==> src/rtl/alu_issue_queue_pkg.sv <==
`default_nettype none
// ============================================================================
// Module      : alu_issue_queue_pkg
// Description : Shared types and default sizing for the ALU issue queue and
//               its select logic.
// Revision    : 1.0 - initial release
// ============================================================================
package alu_issue_queue_pkg;

    localparam int ALU_IQ_DEPTH  = 8;
    localparam int ALU_IQ_PREG_W = 6;
    localparam int ALU_IQ_OC_W   = 32;
    localparam int ALU_IQ_WK_N   = 2;

    // One queue slot at default sizing.
    typedef struct packed {
        logic                     valid;
        logic [ALU_IQ_PREG_W-1:0] pdest;
        logic [ALU_IQ_PREG_W-1:0] psrc0;
        logic                     rdy0;
        logic [ALU_IQ_PREG_W-1:0] psrc1;
        logic                     rdy1;
        logic [ALU_IQ_OC_W-1:0]   oc;
    } AluIqEntrySt;

    // Payload handed to the regfile-read / execute stage.
    typedef struct packed {
        logic [ALU_IQ_PREG_W-1:0] pdest;
        logic [ALU_IQ_PREG_W-1:0] psrc0;
        logic [ALU_IQ_PREG_W-1:0] psrc1;
        logic [ALU_IQ_OC_W-1:0]   oc;
    } AluIssueSt;

endpackage
`default_nettype wire

==> src/rtl/alu_iq_select.sv <==
`default_nettype none
// ============================================================================
// Module      : alu_iq_select
// Description : Lowest-index priority picker. Returns a one-hot grant, an
//               any-request flag and the binary index of the winner.
// Revision    : 1.0 - initial release
// ============================================================================
module alu_iq_select #(
    parameter  int DEPTH = 8,
    localparam int IDX_W = (DEPTH > 1) ? $clog2(DEPTH) : 1
) (
    input  logic [DEPTH-1:0] i_req,
    output logic [DEPTH-1:0] o_grant,
    output logic             o_valid,
    output logic [IDX_W-1:0] o_idx
);

    // Scan from the top down so the last hit (the lowest index) wins.
    always_comb begin
        o_grant = '0;
        o_idx   = '0;
        for (int i = DEPTH - 1; i >= 0; i--) begin
            if (i_req[i]) begin
                o_grant    = '0;
                o_grant[i] = 1'b1;
                o_idx      = IDX_W'(i);
            end
        end
    end

    assign o_valid = |i_req;

endmodule
`default_nettype wire

==> src/rtl/alu_issue_queue.sv <==
`default_nettype none
// ============================================================================
// Module      : alu_issue_queue
// Description : Collapsing, age-ordered ALU issue queue. Entry 0 is oldest;
//               valid entries stay packed from index 0. Sources are woken by
//               writeback broadcasts and the oldest fully-ready entry is
//               offered downstream over valid/ready.
// Revision    : 1.0 - initial release
// ============================================================================
module alu_issue_queue
    import alu_issue_queue_pkg::*;
#(
    parameter  int DEPTH  = ALU_IQ_DEPTH,
    parameter  int PREG_W = ALU_IQ_PREG_W,
    parameter  int OC_W   = ALU_IQ_OC_W,
    parameter  int WK_N   = ALU_IQ_WK_N,
    localparam int CNT_W  = $clog2(DEPTH + 1)
) (
    input  logic                   clk,
    input  logic                   s_rst,
    input  logic                   flush_i,
    input  logic                   dis_valid_i,
    output logic                   dis_ready_o,
    input  logic [PREG_W-1:0]      dis_pdest_i,
    input  logic [PREG_W-1:0]      dis_psrc0_i,
    input  logic [PREG_W-1:0]      dis_psrc1_i,
    input  logic                   dis_rdy0_i,
    input  logic                   dis_rdy1_i,
    input  logic [OC_W-1:0]        dis_oc_i,
    input  logic [WK_N-1:0]        wk_valid_i,
    input  logic [WK_N*PREG_W-1:0] wk_preg_i,
    output logic                   iss_valid_o,
    input  logic                   iss_ready_i,
    output logic [PREG_W-1:0]      iss_pdest_o,
    output logic [PREG_W-1:0]      iss_psrc0_o,
    output logic [PREG_W-1:0]      iss_psrc1_o,
    output logic [OC_W-1:0]        iss_oc_o,
    output logic [CNT_W-1:0]       count_o
);

    localparam int IDX_W = (DEPTH > 1) ? $clog2(DEPTH) : 1;

    // Registered queue state.
    logic [DEPTH-1:0]  r_valid;
    logic [DEPTH-1:0]  r_rdy0;
    logic [DEPTH-1:0]  r_rdy1;
    logic [PREG_W-1:0] r_pdest [DEPTH];
    logic [PREG_W-1:0] r_psrc0 [DEPTH];
    logic [PREG_W-1:0] r_psrc1 [DEPTH];
    logic [OC_W-1:0]   r_oc    [DEPTH];
    logic [CNT_W-1:0]  r_count;

    // Contents of slot i+1, i.e. what slot i holds after a collapse.
    logic [DEPTH-1:0]  w_up_valid;
    logic [DEPTH-1:0]  w_up_rdy0;
    logic [DEPTH-1:0]  w_up_rdy1;
    logic [PREG_W-1:0] w_up_pdest [DEPTH];
    logic [PREG_W-1:0] w_up_psrc0 [DEPTH];
    logic [PREG_W-1:0] w_up_psrc1 [DEPTH];
    logic [OC_W-1:0]   w_up_oc    [DEPTH];

    // Next-state.
    logic [DEPTH-1:0]  w_nxt_valid;
    logic [DEPTH-1:0]  w_nxt_rdy0;
    logic [DEPTH-1:0]  w_nxt_rdy1;
    logic [PREG_W-1:0] w_nxt_pdest [DEPTH];
    logic [PREG_W-1:0] w_nxt_psrc0 [DEPTH];
    logic [PREG_W-1:0] w_nxt_psrc1 [DEPTH];
    logic [OC_W-1:0]   w_nxt_oc    [DEPTH];
    logic [CNT_W-1:0]  w_nxt_count;

    logic [DEPTH-1:0]  w_req;
    logic [DEPTH-1:0]  w_sel_oh;
    logic              w_sel_valid;
    logic [IDX_W-1:0]  w_sel_idx;
    logic              w_iss_fire;
    logic              w_dis_fire;
    logic [CNT_W-1:0]  w_dis_idx;
    logic              w_dis_wk0;
    logic              w_dis_wk1;

    // True when any active wakeup port broadcasts the given preg.
    function automatic logic f_wake(
        input logic [PREG_W-1:0]      preg,
        input logic [WK_N-1:0]        vld,
        input logic [WK_N*PREG_W-1:0] pregs
    );
        logic hit;
        hit = 1'b0;
        for (int k = 0; k < WK_N; k++) begin
            if (vld[k] && (pregs[k*PREG_W +: PREG_W] == preg)) begin
                hit = 1'b1;
            end
        end
        return hit;
    endfunction

    // Shift-source wiring; the top slot has nothing above it and empties.
    for (genvar g = 0; g < DEPTH; g++) begin : g_up
        if (g < DEPTH - 1) begin : g_mid
            assign w_up_valid[g] = r_valid[g+1];
            assign w_up_rdy0[g]  = r_rdy0[g+1];
            assign w_up_rdy1[g]  = r_rdy1[g+1];
            assign w_up_pdest[g] = r_pdest[g+1];
            assign w_up_psrc0[g] = r_psrc0[g+1];
            assign w_up_psrc1[g] = r_psrc1[g+1];
            assign w_up_oc[g]    = r_oc[g+1];
        end else begin : g_last
            assign w_up_valid[g] = 1'b0;
            assign w_up_rdy0[g]  = r_rdy0[g];
            assign w_up_rdy1[g]  = r_rdy1[g];
            assign w_up_pdest[g] = r_pdest[g];
            assign w_up_psrc0[g] = r_psrc0[g];
            assign w_up_psrc1[g] = r_psrc1[g];
            assign w_up_oc[g]    = r_oc[g];
        end
    end

    assign w_req = r_valid & r_rdy0 & r_rdy1;

    alu_iq_select #(
        .DEPTH (DEPTH)
    ) u_select (
        .i_req   (w_req),
        .o_grant (w_sel_oh),
        .o_valid (w_sel_valid),
        .o_idx   (w_sel_idx)
    );

    // One-hot AND-OR mux of the selected entry onto the issue port.
    always_comb begin
        iss_pdest_o = '0;
        iss_psrc0_o = '0;
        iss_psrc1_o = '0;
        iss_oc_o    = '0;
        for (int i = 0; i < DEPTH; i++) begin
            iss_pdest_o = iss_pdest_o | ({PREG_W{w_sel_oh[i]}} & r_pdest[i]);
            iss_psrc0_o = iss_psrc0_o | ({PREG_W{w_sel_oh[i]}} & r_psrc0[i]);
            iss_psrc1_o = iss_psrc1_o | ({PREG_W{w_sel_oh[i]}} & r_psrc1[i]);
            iss_oc_o    = iss_oc_o    | ({OC_W{w_sel_oh[i]}}   & r_oc[i]);
        end
    end

    assign iss_valid_o = w_sel_valid;
    assign count_o     = r_count;
    // A slot freed by a same-cycle issue is not offered to dispatch.
    assign dis_ready_o = (r_count < CNT_W'(DEPTH));
    assign w_iss_fire  = w_sel_valid & iss_ready_i & ~flush_i;
    assign w_dis_fire  = dis_valid_i & dis_ready_o & ~flush_i;
    // Landing slot accounts for the collapse caused by a same-cycle issue.
    assign w_dis_idx   = r_count - CNT_W'(w_iss_fire);
    assign w_dis_wk0   = dis_rdy0_i | f_wake(dis_psrc0_i, wk_valid_i, wk_preg_i);
    assign w_dis_wk1   = dis_rdy1_i | f_wake(dis_psrc1_i, wk_valid_i, wk_preg_i);

    // Next state: collapse above the issued slot, wake in post-shift place,
    // then drop the dispatched op into the first free slot.
    always_comb begin
        for (int i = 0; i < DEPTH; i++) begin
            if (w_iss_fire && (i >= int'(w_sel_idx))) begin
                w_nxt_valid[i] = w_up_valid[i];
                w_nxt_rdy0[i]  = w_up_rdy0[i];
                w_nxt_rdy1[i]  = w_up_rdy1[i];
                w_nxt_pdest[i] = w_up_pdest[i];
                w_nxt_psrc0[i] = w_up_psrc0[i];
                w_nxt_psrc1[i] = w_up_psrc1[i];
                w_nxt_oc[i]    = w_up_oc[i];
            end else begin
                w_nxt_valid[i] = r_valid[i];
                w_nxt_rdy0[i]  = r_rdy0[i];
                w_nxt_rdy1[i]  = r_rdy1[i];
                w_nxt_pdest[i] = r_pdest[i];
                w_nxt_psrc0[i] = r_psrc0[i];
                w_nxt_psrc1[i] = r_psrc1[i];
                w_nxt_oc[i]    = r_oc[i];
            end

            w_nxt_rdy0[i] = w_nxt_rdy0[i] | f_wake(w_nxt_psrc0[i], wk_valid_i, wk_preg_i);
            w_nxt_rdy1[i] = w_nxt_rdy1[i] | f_wake(w_nxt_psrc1[i], wk_valid_i, wk_preg_i);

            if (w_dis_fire && (CNT_W'(i) == w_dis_idx)) begin
                w_nxt_valid[i] = 1'b1;
                w_nxt_rdy0[i]  = w_dis_wk0;
                w_nxt_rdy1[i]  = w_dis_wk1;
                w_nxt_pdest[i] = dis_pdest_i;
                w_nxt_psrc0[i] = dis_psrc0_i;
                w_nxt_psrc1[i] = dis_psrc1_i;
                w_nxt_oc[i]    = dis_oc_i;
            end
        end

        w_nxt_count = r_count + CNT_W'(w_dis_fire) - CNT_W'(w_iss_fire);

        if (flush_i) begin
            w_nxt_valid = '0;
            w_nxt_count = '0;
        end
    end

    // Occupancy state; reset and flush empty the queue.
    always_ff @(posedge clk) begin
        if (s_rst) begin
            r_valid <= '0;
            r_count <= '0;
        end else begin
            r_valid <= w_nxt_valid;
            r_count <= w_nxt_count;
        end
    end

    // Payload and ready bits; meaningless while the slot is invalid.
    always_ff @(posedge clk) begin
        r_rdy0 <= w_nxt_rdy0;
        r_rdy1 <= w_nxt_rdy1;
        for (int i = 0; i < DEPTH; i++) begin
            r_pdest[i] <= w_nxt_pdest[i];
            r_psrc0[i] <= w_nxt_psrc0[i];
            r_psrc1[i] <= w_nxt_psrc1[i];
            r_oc[i]    <= w_nxt_oc[i];
        end
    end

endmodule
`default_nettype wire

==> config.mk <==
export PLATFORM = asap7
export DESIGN_NAME = alu_issue_queue
export DESIGN_NICKNAME = d
export VERILOG_FILES = /design/src/rtl/alu_issue_queue_pkg.sv /design/src/rtl/alu_iq_select.sv /design/src/rtl/alu_issue_queue.sv
export SDC_FILE = /design/constraint.sdc
export NUM_CORES = 1
export LEC_CHECK = 0
export ABC_CLOCK_PERIOD_IN_PS = 308
export BUFFER_PORTS_ARGS = -buffer_cell BUFx4_ASAP7_75t_R
export CORE_MARGIN = 1
export CORE_UTILIZATION = 36
export CORNER = BC
export DETAILED_ROUTE_END_ITERATION = 7
export SLEW_MARGIN = 20
export SYNTH_ARGS = -nofsm -noshare
export SYNTH_HDL_FRONTEND = slang
export SYNTH_SLANG_ARGS = --single-unit
==> constraint.sdc <==
# times in ps, capacitances in fF
create_clock -name clk -period 308 [get_ports clk]
set_input_delay 15.4 -clock clk [delete_from_list [all_inputs] [get_ports clk]]
set_output_delay 15.4 -clock clk [all_outputs]
set_load 5 [all_outputs]
Yosys cells after proc, flatten, opt, wreduce, memory -nomap -nowiden
Memories as Yosys holds them, arrays and structs flattened.
Index checks and enable logic that the tools add are counted.
{"block": "op_classes", "add_sub_neg": 3, "magnitude_cmp": 8, "n_eq_ne": 43, "muxes": 158, "n_bitwise": 85, "reduce_logical": 62}
{"operator": "$mux 32", "count": 15}
{"operator": "$mux 6", "count": 45}
{"operator": "$and 32x32->32", "count": 8}
{"operator": "$or 32x32->32", "count": 7}
{"operator": "$eq 6x6->1", "count": 36}
{"operator": "$and 6x6->6", "count": 24}
{"operator": "$or 6x6->6", "count": 21}
{"operator": "$mux 1", "count": 82}
{"operator": "$mux 8", "count": 8}
{"operator": "$logic_and 1x1->1", "count": 51}
{"operator": "$mux 3", "count": 8}
{"operator": "$or 1x1->1", "count": 18}
{"operator": "$and 8x8->8", "count": 2}
{"operator": "$eq 3x4->1 const A", "count": 4}
{"operator": "$reduce_bool 2->1", "count": 8}
{"operator": "$ge 3x3->1 const A", "count": 3}
{"operator": "$eq 2x4->1 const A", "count": 2}
{"operator": "$reduce_or 8->1", "count": 1}
{"operator": "$sub 4x1->4", "count": 2}
{"operator": "$ge 1x3->1 const A", "count": 2}
{"operator": "$ge 2x3->1 const A", "count": 2}
{"operator": "$add 4x1->4", "count": 1}
{"operator": "$and 1x1->1", "count": 4}
{"operator": "$eq 1x4->1 const A", "count": 1}
{"operator": "4 further kinds", "count": 4}
{"block": "totals", "register_bits": 28, "ramBits": 400, "inputBits": 71, "out_inout_bits": 56, "word_cells": 374, "mem_count": 4}
{"memory": "r_oc", "depth": 8, "word_bits": 32, "rd": 8, "rd_clocked_by_memory_dff": 0, "wr": 8, "line": "alu_issue_queue.sv:50", "rtl": "logic [OC_W-1:0] r_oc [DEPTH];"}
{"memory": "r_pdest", "depth": 8, "word_bits": 6, "rd": 8, "rd_clocked_by_memory_dff": 0, "wr": 8, "line": "alu_issue_queue.sv:47", "rtl": "logic [PREG_W-1:0] r_pdest [DEPTH];"}
{"memory": "r_psrc0", "depth": 8, "word_bits": 6, "rd": 8, "rd_clocked_by_memory_dff": 0, "wr": 8, "line": "alu_issue_queue.sv:48", "rtl": "logic [PREG_W-1:0] r_psrc0 [DEPTH];"}
{"memory": "r_psrc1", "depth": 8, "word_bits": 6, "rd": 8, "rd_clocked_by_memory_dff": 0, "wr": 8, "line": "alu_issue_queue.sv:49", "rtl": "logic [PREG_W-1:0] r_psrc1 [DEPTH];"}

Longest topological paths before layout
Gate-level depths: netlist (run 1).
{"block": "depth", "depth_word": 19, "depth_mapped": 11, "mapped_depth_nobuf": 9}

Cells and area by module
Synthesis (run 1) repeated with hierarchy kept, for this count alone.
{"block": "unflattened", "hier_cells": 3367, "area_unflattened_um2": 404.128}
{"mod": "alu_issue_queue", "instances": 1, "cells_each": 3339, "area_per_inst_um2": 401.781, "seq_area_each_um2": 124.805}
{"mod": "alu_iq_select", "instances": 1, "cells_each": 28, "area_per_inst_um2": 2.347, "seq_area_each_um2": 0.000}

Worst setup path before layout (run 1)
OpenSTA, ideal clock, no wires.
{"block": "synth_path", "kind": "register -> register", "start": "register r_valid[1]", "end": "memory r_pdest[0][15] (netlist name)", "setup_ps": 7.8, "arrival_ps": 294.6, "required_ps": 300.2, "path_slack_ps": 5.7, "path_stages_with_launch": 11, "path_buffers": 2, "period_less_slack_ps": 302.3, "cell_sequence": "DFFHQNx1 -> OA33x2 -> BUFx6f -> AND3x4 -> AOI21x1 -> XNOR2x2 -> OR2x2 -> OR3x2 -> BUFx6f -> OA211x2 -> AO21x1"}
{"element": "start, declared", "line": "alu_issue_queue.sv:44", "rtl": "logic [DEPTH-1:0] r_valid;"}
{"element": "start signal, assigned", "line": "alu_issue_queue.sv:205", "rtl": "r_valid <= w_nxt_valid;"}
{"element": "end, declared", "line": "alu_issue_queue.sv:47"}

Worst setup path in the final report (run 1)
{"block": "layout_path", "start": "register r_rdy0[3]", "end": "output iss_oc_o[2]"}
{"block": "layout_between", "elab_chain_len": 14, "elab_cells_between_ends": 21, "classes_between": "mux (4); bitwise (17)"}
{"element": "start, declared", "line": "alu_issue_queue.sv:45", "rtl": "logic [DEPTH-1:0] r_rdy0;"}
{"element": "start signal, assigned", "line": "alu_issue_queue.sv:212", "rtl": "r_rdy0 <= w_nxt_rdy0;"}
{"element": "$and 8x8->8 (*) (2 in series)", "line": "alu_issue_queue.sv:119", "rtl": "assign w_req = r_valid & r_rdy0 & r_rdy1;"}
{"element": "$mux 8 (*) (4 in series)", "line": "alu_iq_select.sv:23", "rtl": "if (i_req[i]) begin"}
{"element": "$and 32x32->32", "line": "alu_issue_queue.sv:140", "rtl": "iss_oc_o = iss_oc_o | ({OC_W{w_sel_oh[i]}} & r_oc[i]);"}
{"element": "$or 32x32->32 (6 in series)", "line": "alu_issue_queue.sv:140"}
{"element": "$or 32x32->32 (*)", "line": "alu_issue_queue.sv:140"}
{"element": "end, declared", "line": "alu_issue_queue.sv:37", "rtl": "output logic [OC_W-1:0] iss_oc_o,"}
Mark *: on every way between the ends. The rest lies on a longest branch, timed or not.

==> results of run 1 <==
## power by group
part | total, W | internal (W) | switching, W
combinational | 0.00349 | 0.00225 | 0.00124
clock | 0.00179 | 0.000944 | 0.000843
sequential | 0.00419 | 0.00349 | 0.000708
total | 0.00947 | 0.00668 | 0.00279
## sequential cells by signal, indices dropped and copies added, names as in the netlist
signal   flops
r_valid      8
r_rdy0       8
r_psrc0     48
count_o      4
r_rdy1       8
r_pdest     48
r_psrc1     48
r_oc       256
## kinds of logic after synthesis
family	after synthesis	synth area share
buffers and inverters	561	0.0877
and+or+nand+nor	632	0.155
xor gates and xnor gates	215	0.0937
AOI/OAI and AO/OA	1104	0.323
DFF	428	0.339
adders and majority gates	1	0.000555
## path summary, 6_finish.rpt
check / from / to / slack (ps) / cells past startpoint
worst min-delay path: dis_oc_i[31] / r_oc[0][127] / 2 / 5
worst max register to register: r_rdy0[1] / r_oc[1][17] / 2 / 10
worst max-delay path: r_rdy0[3] / iss_oc_o[2] / -37 / 11
worst min register to register: r_pdest[1][20] / r_pdest[1][20] / 48 / 2
## synth_stat cells, drive strengths merged (5+ instances only)
library cell  count
OA21            154
AND3             52
OR4              36
OA22             57
NOR3              5
XOR2            110
OR2               7
AOI22             8
AOI21            48
NAND2           297
NOR2             50
BUF             251
OA211           321
AND2            121
OA222            50
DFFHQN          428
OA33              5
AND4             41
INV             310
OR3              17
XNOR2           105
AO21            444
## worst register-to-register path, stage by stage, from the launching register on
cell      delay, ps
DFFHQNx1         40
OA33x2           34
BUFx3            16
AND3x4           21
AOI21x1          15
XNOR2x2          33
OR2x2            22
OR3x1            28
BUFx6f           20
OA211x2          55
AO21x1           16
## timing repair
action	4_1_cts	5_1_grt
setup buffers	17	8
cloned	16	3
endpoints found under the setup margin	50	100
hold buffers	238	0
resized for setup	193	23
pin swaps	43	47
hold endpoints to repair	423	0
## cell type report
cell class / instances / area [um2] / area share
multi-input combinational: 1953 / 212 / 0.496
sequential: 428 / 125 / 0.293
timing repair buffer: 564 / 55.5 / 0.130
inverter: 310 / 14.3 / 0.0334
clock buffer: 39 / 10.1 / 0.0237
tap: 296 / 8.63 / 0.0202
clock inverter: 7 / 1.47 / 0.00345
## per-layer routing
metal / GRT usage / wire (um)
M2: 0.278 / 4430
M3: 0.232 / 5460
M4: 0.0237 / 1250
M5: 0.0116 / 178
M6: 0 / 0
M7: 0 / 0
## per-stage QoR
stage / area, um2 / total power [W] / utilization / std cells / worst slack [ps]
after floorplan: 368 / 0.00712 / - / 2941 / 5.65
after global placement: 387 / 0.00753 / 0.381 / 3269 / 4.13
after detailed placement: 387 / 0.00754 / 0.381 / 3269 / 2.15
after CTS: 425 / 0.00945 / 0.418 / 3586 / -36.1
after global routing: 427 / 0.00972 / 0.420 / 3597 / -42.1
final: 427 / 0.00947 / 0.420 / 3597 / -36.9
==> run_results.csv, run 1 <==
group,metric,value,unit
critical_path,path_class,"flop to output port",
floorplan,ios,127,
timing,setup_slack,-36.9,ps
job,maxCapViolCount,0,
layout,drive_gt1_frac,0.487,
timing,maxSlewHeadroom,0.377,
yosys,ys_seq_elements,428,
timing,fin_crit_sh,1.12,
clock_network,h-tree-depth,1,
floorplan,dieHeight,34.0,um
yosys,netlist.top_cell.by_area,"DFFHQNx1",
critical_path,crit_fanout,6,
timing,finClkSkew,11.6,ps
yosys,netlist_area,368,um2
timing,rsz0062_at_grt,"yes",
yosys,avgSynthCellArea,0.125,um2
route,drt_iter0_drc,739,
global_route,track_usage,0.112,
layout,layout_commonest_cell,"AO21x1",
clock_network,clock_path_buffers,3,
critical_path,slowest_stage,"DFFHQNx1",
critical_path,critical-path-top-delay-family,"compound AO/OA/AOI/OAI gates",
timing,slew_violations,0,
clock_network,clock_latency,80,ps
route,routed_wl,11.3,mm
yosys,ys.flop_type,"DFFHQNx1",
clock_network,tritoncts,"done",
timing,hold_violations,0,
layout,fin_nets,3354,
hold_path,hp-class,"input pin to flop",
timing,min_period,345,ps
critical_path,path_cells,"OA33x2 > BUFx3 > AND3x4 > NAND2x2 > BUFx6f > BUFx12f > OA21x2 > OA21x2 > OA211x2 > INVx2 > BUFx6f",
clock_network,root_buffer,"BUFx8",
clock_network,cts.reportedPaths.clkPinSlew,21,ps
timing,whs,2.18,ps
placement,place_congestion,0.607,
layout,n_fill_cell,5099,
floorplan,core,0.00102,mm2
yosys,yosysUniqueCellTypes,36,
timing,worstMarginPinSlew,199,ps
critical_path,cp-end-kind,"output port",
critical_path,worst-path-buf-inv,5,
global_route,grt-ovfl-total,0,
run_status,violations,"setup timing",
critical_path,cpPeakStageDelay,40,ps
power,max-vdd-ir-drop,0.00906,V
layout,layout_common_cells,"AO21x1 (443), DFFHQNx1 (428), OA211x2 (321)",
yosys,synth_top_area_frac,0.339,
floorplan,die_area,0.00115,mm2
route,final_antenna_net_count,0,
power,p_leak,312,nW
placement,hpwl,7.34,mm
route,vias,30200,
run_status,outcome,"finished with violations",
layout,syn_to_final_growth,16.0,%
global_route,grt_max_degree,52,
floorplan,die-width,34.0,um
global_route,grt_pass1_wl,16.0,mm
route,routedWlPerCell,3.15,um
floorplan,start_util,0.362,
route,drc_errors,0,
yosys,synth_seq_area_share,0.339,
yosys,synthTopCellsByArea,"DFFHQNx1 (34%), AO21x1 (11%), OA211x2 (10%)",
critical_path,worst_ep_required_time,293,ps
route,via_per_inst,8.41,
timing,finalSetupViolations,50,
critical_path,start_kind,"flop",
timing,max_freq,2900,MHz
global_route,grt_pass1_vias,26200,
power,p_per_area,22200,mW/mm2
critical_path,arrival,329,ps
clock_network,cts_made_buffers,25,
floorplan,rows,118,
yosys,syn_inst,2941,
timing,setup_tns,-1432,ps
route,drt_first_pass_iters,4,
placement,io_buffers,126,
layout,insertedDiodeCount,0,
yosys,synth_async_sr_flop_share,0,
yosys,syn_nets,3013,
clock_network,clock_sinks,428,
yosys,synth_warnings,1,
Power figures use the tool's default switching activity.
==> run 2, diff against run 1 <==
SETUP_SLACK_MARGIN = 40.0   (was default)
==> run_results.csv, run 2 (synthesis gave the netlist of run 1 again) <==
group,metric,value,unit
timing,min_period,348,ps
critical_path,path_class,"flop to output port",
run_status,violations,"setup timing",
route,drt_first_pass_iters,4,
layout,largest_reg_flops,256,
critical_path,start_kind,"flop",
placement,hpwl,7.20,mm
route,final_antenna_net_count,0,
layout,finish.instance_area,442,um2
critical_path,critical-path-top-delay-family,"buffers and inverters",
floorplan,ios,127,
clock_network,clock_latency,81,ps
timing,finalSetupViolations,110,
critical_path,slowest_stage,"DFFHQNx1",
placement,io_buffers,126,
critical_path,worst_ep_required_time,293,ps
clock_network,clock_path_buffers,3,
power,p_leak,344,nW
hold_path,hp-class,"input pin to flop",
critical_path,cpPeakStageDelay,42,ps
global_route,grt-ovfl-total,0,
power,max-vdd-ir-drop,0.00969,V
layout,layout_commonest_cell,"AO21x1",
route,via_per_inst,8.53,
route,drt_iter0_drc,777,
floorplan,start_util,0.362,
timing,hold_violations,0,
floorplan,rows,118,
clock_network,root_buffer,"BUFx8",
critical_path,cp-end-kind,"output port",
layout,final_util,0.435,
layout,fin_cells,3655,
timing,whs,2.69,ps
critical_path,crit_top_cell,"BUFx6f",
route,drc_errors,0,
global_route,track_usage,0.117,
floorplan,die-width,34.0,um
global_route,grt_pass1_vias,26100,
layout,syn_to_final_growth,20.3,%
power,p_per_area,21200,mW/mm2
global_route,grt_pass1_wl,16.5,mm
timing,maxSlewHeadroom,0.376,
timing,worstMarginPinSlew,200,ps
critical_path,arrival,332,ps
floorplan,die_area,0.00115,mm2
run_status,outcome,"finished with violations",
layout,top_register,"r_oc",
job,maxCapViolCount,0,
placement,place_congestion,0.607,
route,vias,31200,
timing,slew_violations,0,
timing,rsz0062_at_grt,"yes",
timing,setup_slack,-39.7,ps
timing,max_freq,2880,MHz
clock_network,tritoncts,"done",
layout,fin_nets,3412,
layout,layout_common_cells,"AO21x1 (440), DFFHQNx1 (428), OA211x2 (321)",
critical_path,crit_fanout,17,
timing,finClkSkew,10.9,ps
route,routedWlPerCell,3.35,um
timing,fin_crit_sh,1.13,
clock_network,h-tree-depth,1,
floorplan,core,0.00102,mm2
global_route,grt_max_degree,76,
placement,place_area,388,um2
clock_network,cts.reportedPaths.clkPinSlew,19,ps
power,total_power,0.00937,W
route,routed_wl,12.2,mm
critical_path,worst-path-buf-inv,6,
clock_network,clock_sinks,428,
layout,drive_gt1_frac,0.503,
clock_network,cts_made_buffers,25,
critical_path,path_cells,"OA33x2 > BUFx6f > NAND3x1 > BUFx3 > OR3x2 > BUFx6f > BUFx12f > OA211x2 > INVx2 > BUFx6f",
layout,n_fill_cell,5019,
floorplan,dieHeight,34.0,um
layout,insertedDiodeCount,0,
placement,dp.cells,3254,
## run 2: cell count changes in the layout (fill, tap and decap cells not counted), moves of 5 or more
cell | previous run | this run
BUFx6f | 103 | 151
BUFx12f | 12 | 44
BUFx2 | 238 | 211
AND2x2 | 121 | 104
AND2x4 | 0 | 17
NAND2x1 | 293 | 287
NAND2x2 | 4 | 10
INVx1 | 264 | 259
INVx2 | 45 | 50
## run 2: worst paths after layout
path	cells after the start	start	slack (ps)	end
min reg2reg	2	r_oc[1][99]	47	r_oc[1][99]
max reg2reg	14	r_rdy1[0]	-13	r_oc[0][111]
min	5	dis_pdest_i[0]	3	r_pdest[1][0]
max	10	r_rdy1[0]	-40	iss_oc_o[4]
## run 2: metal layers
layer	part of all wire	track usage	wire, um
M7	0	0	0
M6	0	0	0
M2	0.37	0.284	4590
M3	0.50	0.248	6110
M4	0.11	0.0198	1320
M5	0.018	0.0115	223
## run 2: area by class of cell
type	instances	area, um2	share of cell area
multi-input combinational	1955	214	0.484
tap	296	8.63	0.0195
sequential	428	125	0.282
inverter	310	14.3	0.0324
clock buffer	38	9.11	0.0206
timing repair buffer	620	69.9	0.158
clock inverter	8	1.56	0.00353
## run 2: worst min-delay path: stages
cell,delay (ps)
BUFx2,11
BUFx2,13
BUFx4,17
BUFx2,19
AO21x1,18
## run 2: per-stage QoR
| stage | setup TNS (ps) | worst slack [ps] |
|---|---|---|
| after floorplan | 0 | 7.42 |
| after global placement | 0 | 12.4 |
| after CTS | -1508 | -35.0 |
| after detailed placement | 0 | 9.21 |
| after global routing | -2419 | -43.1 |
| final | -1973 | -39.7 |
## run 2: repair_timing
item                                    CTS  global route
pin swaps                               145           112
gates resized for setup                 278           119
hold buffers                            204             1
endpoints found under the setup margin  362           454
hold endpoints to repair                421             1
gates cloned                             35            24
setup buffers                            41            50
## run 2: power breakdown
group          internal, W  total [W]  switching (W)
clock             0.000844    0.00168       0.000835
sequential         0.00349    0.00420       0.000708
combinational      0.00225    0.00350        0.00125
total              0.00658    0.00937        0.00280
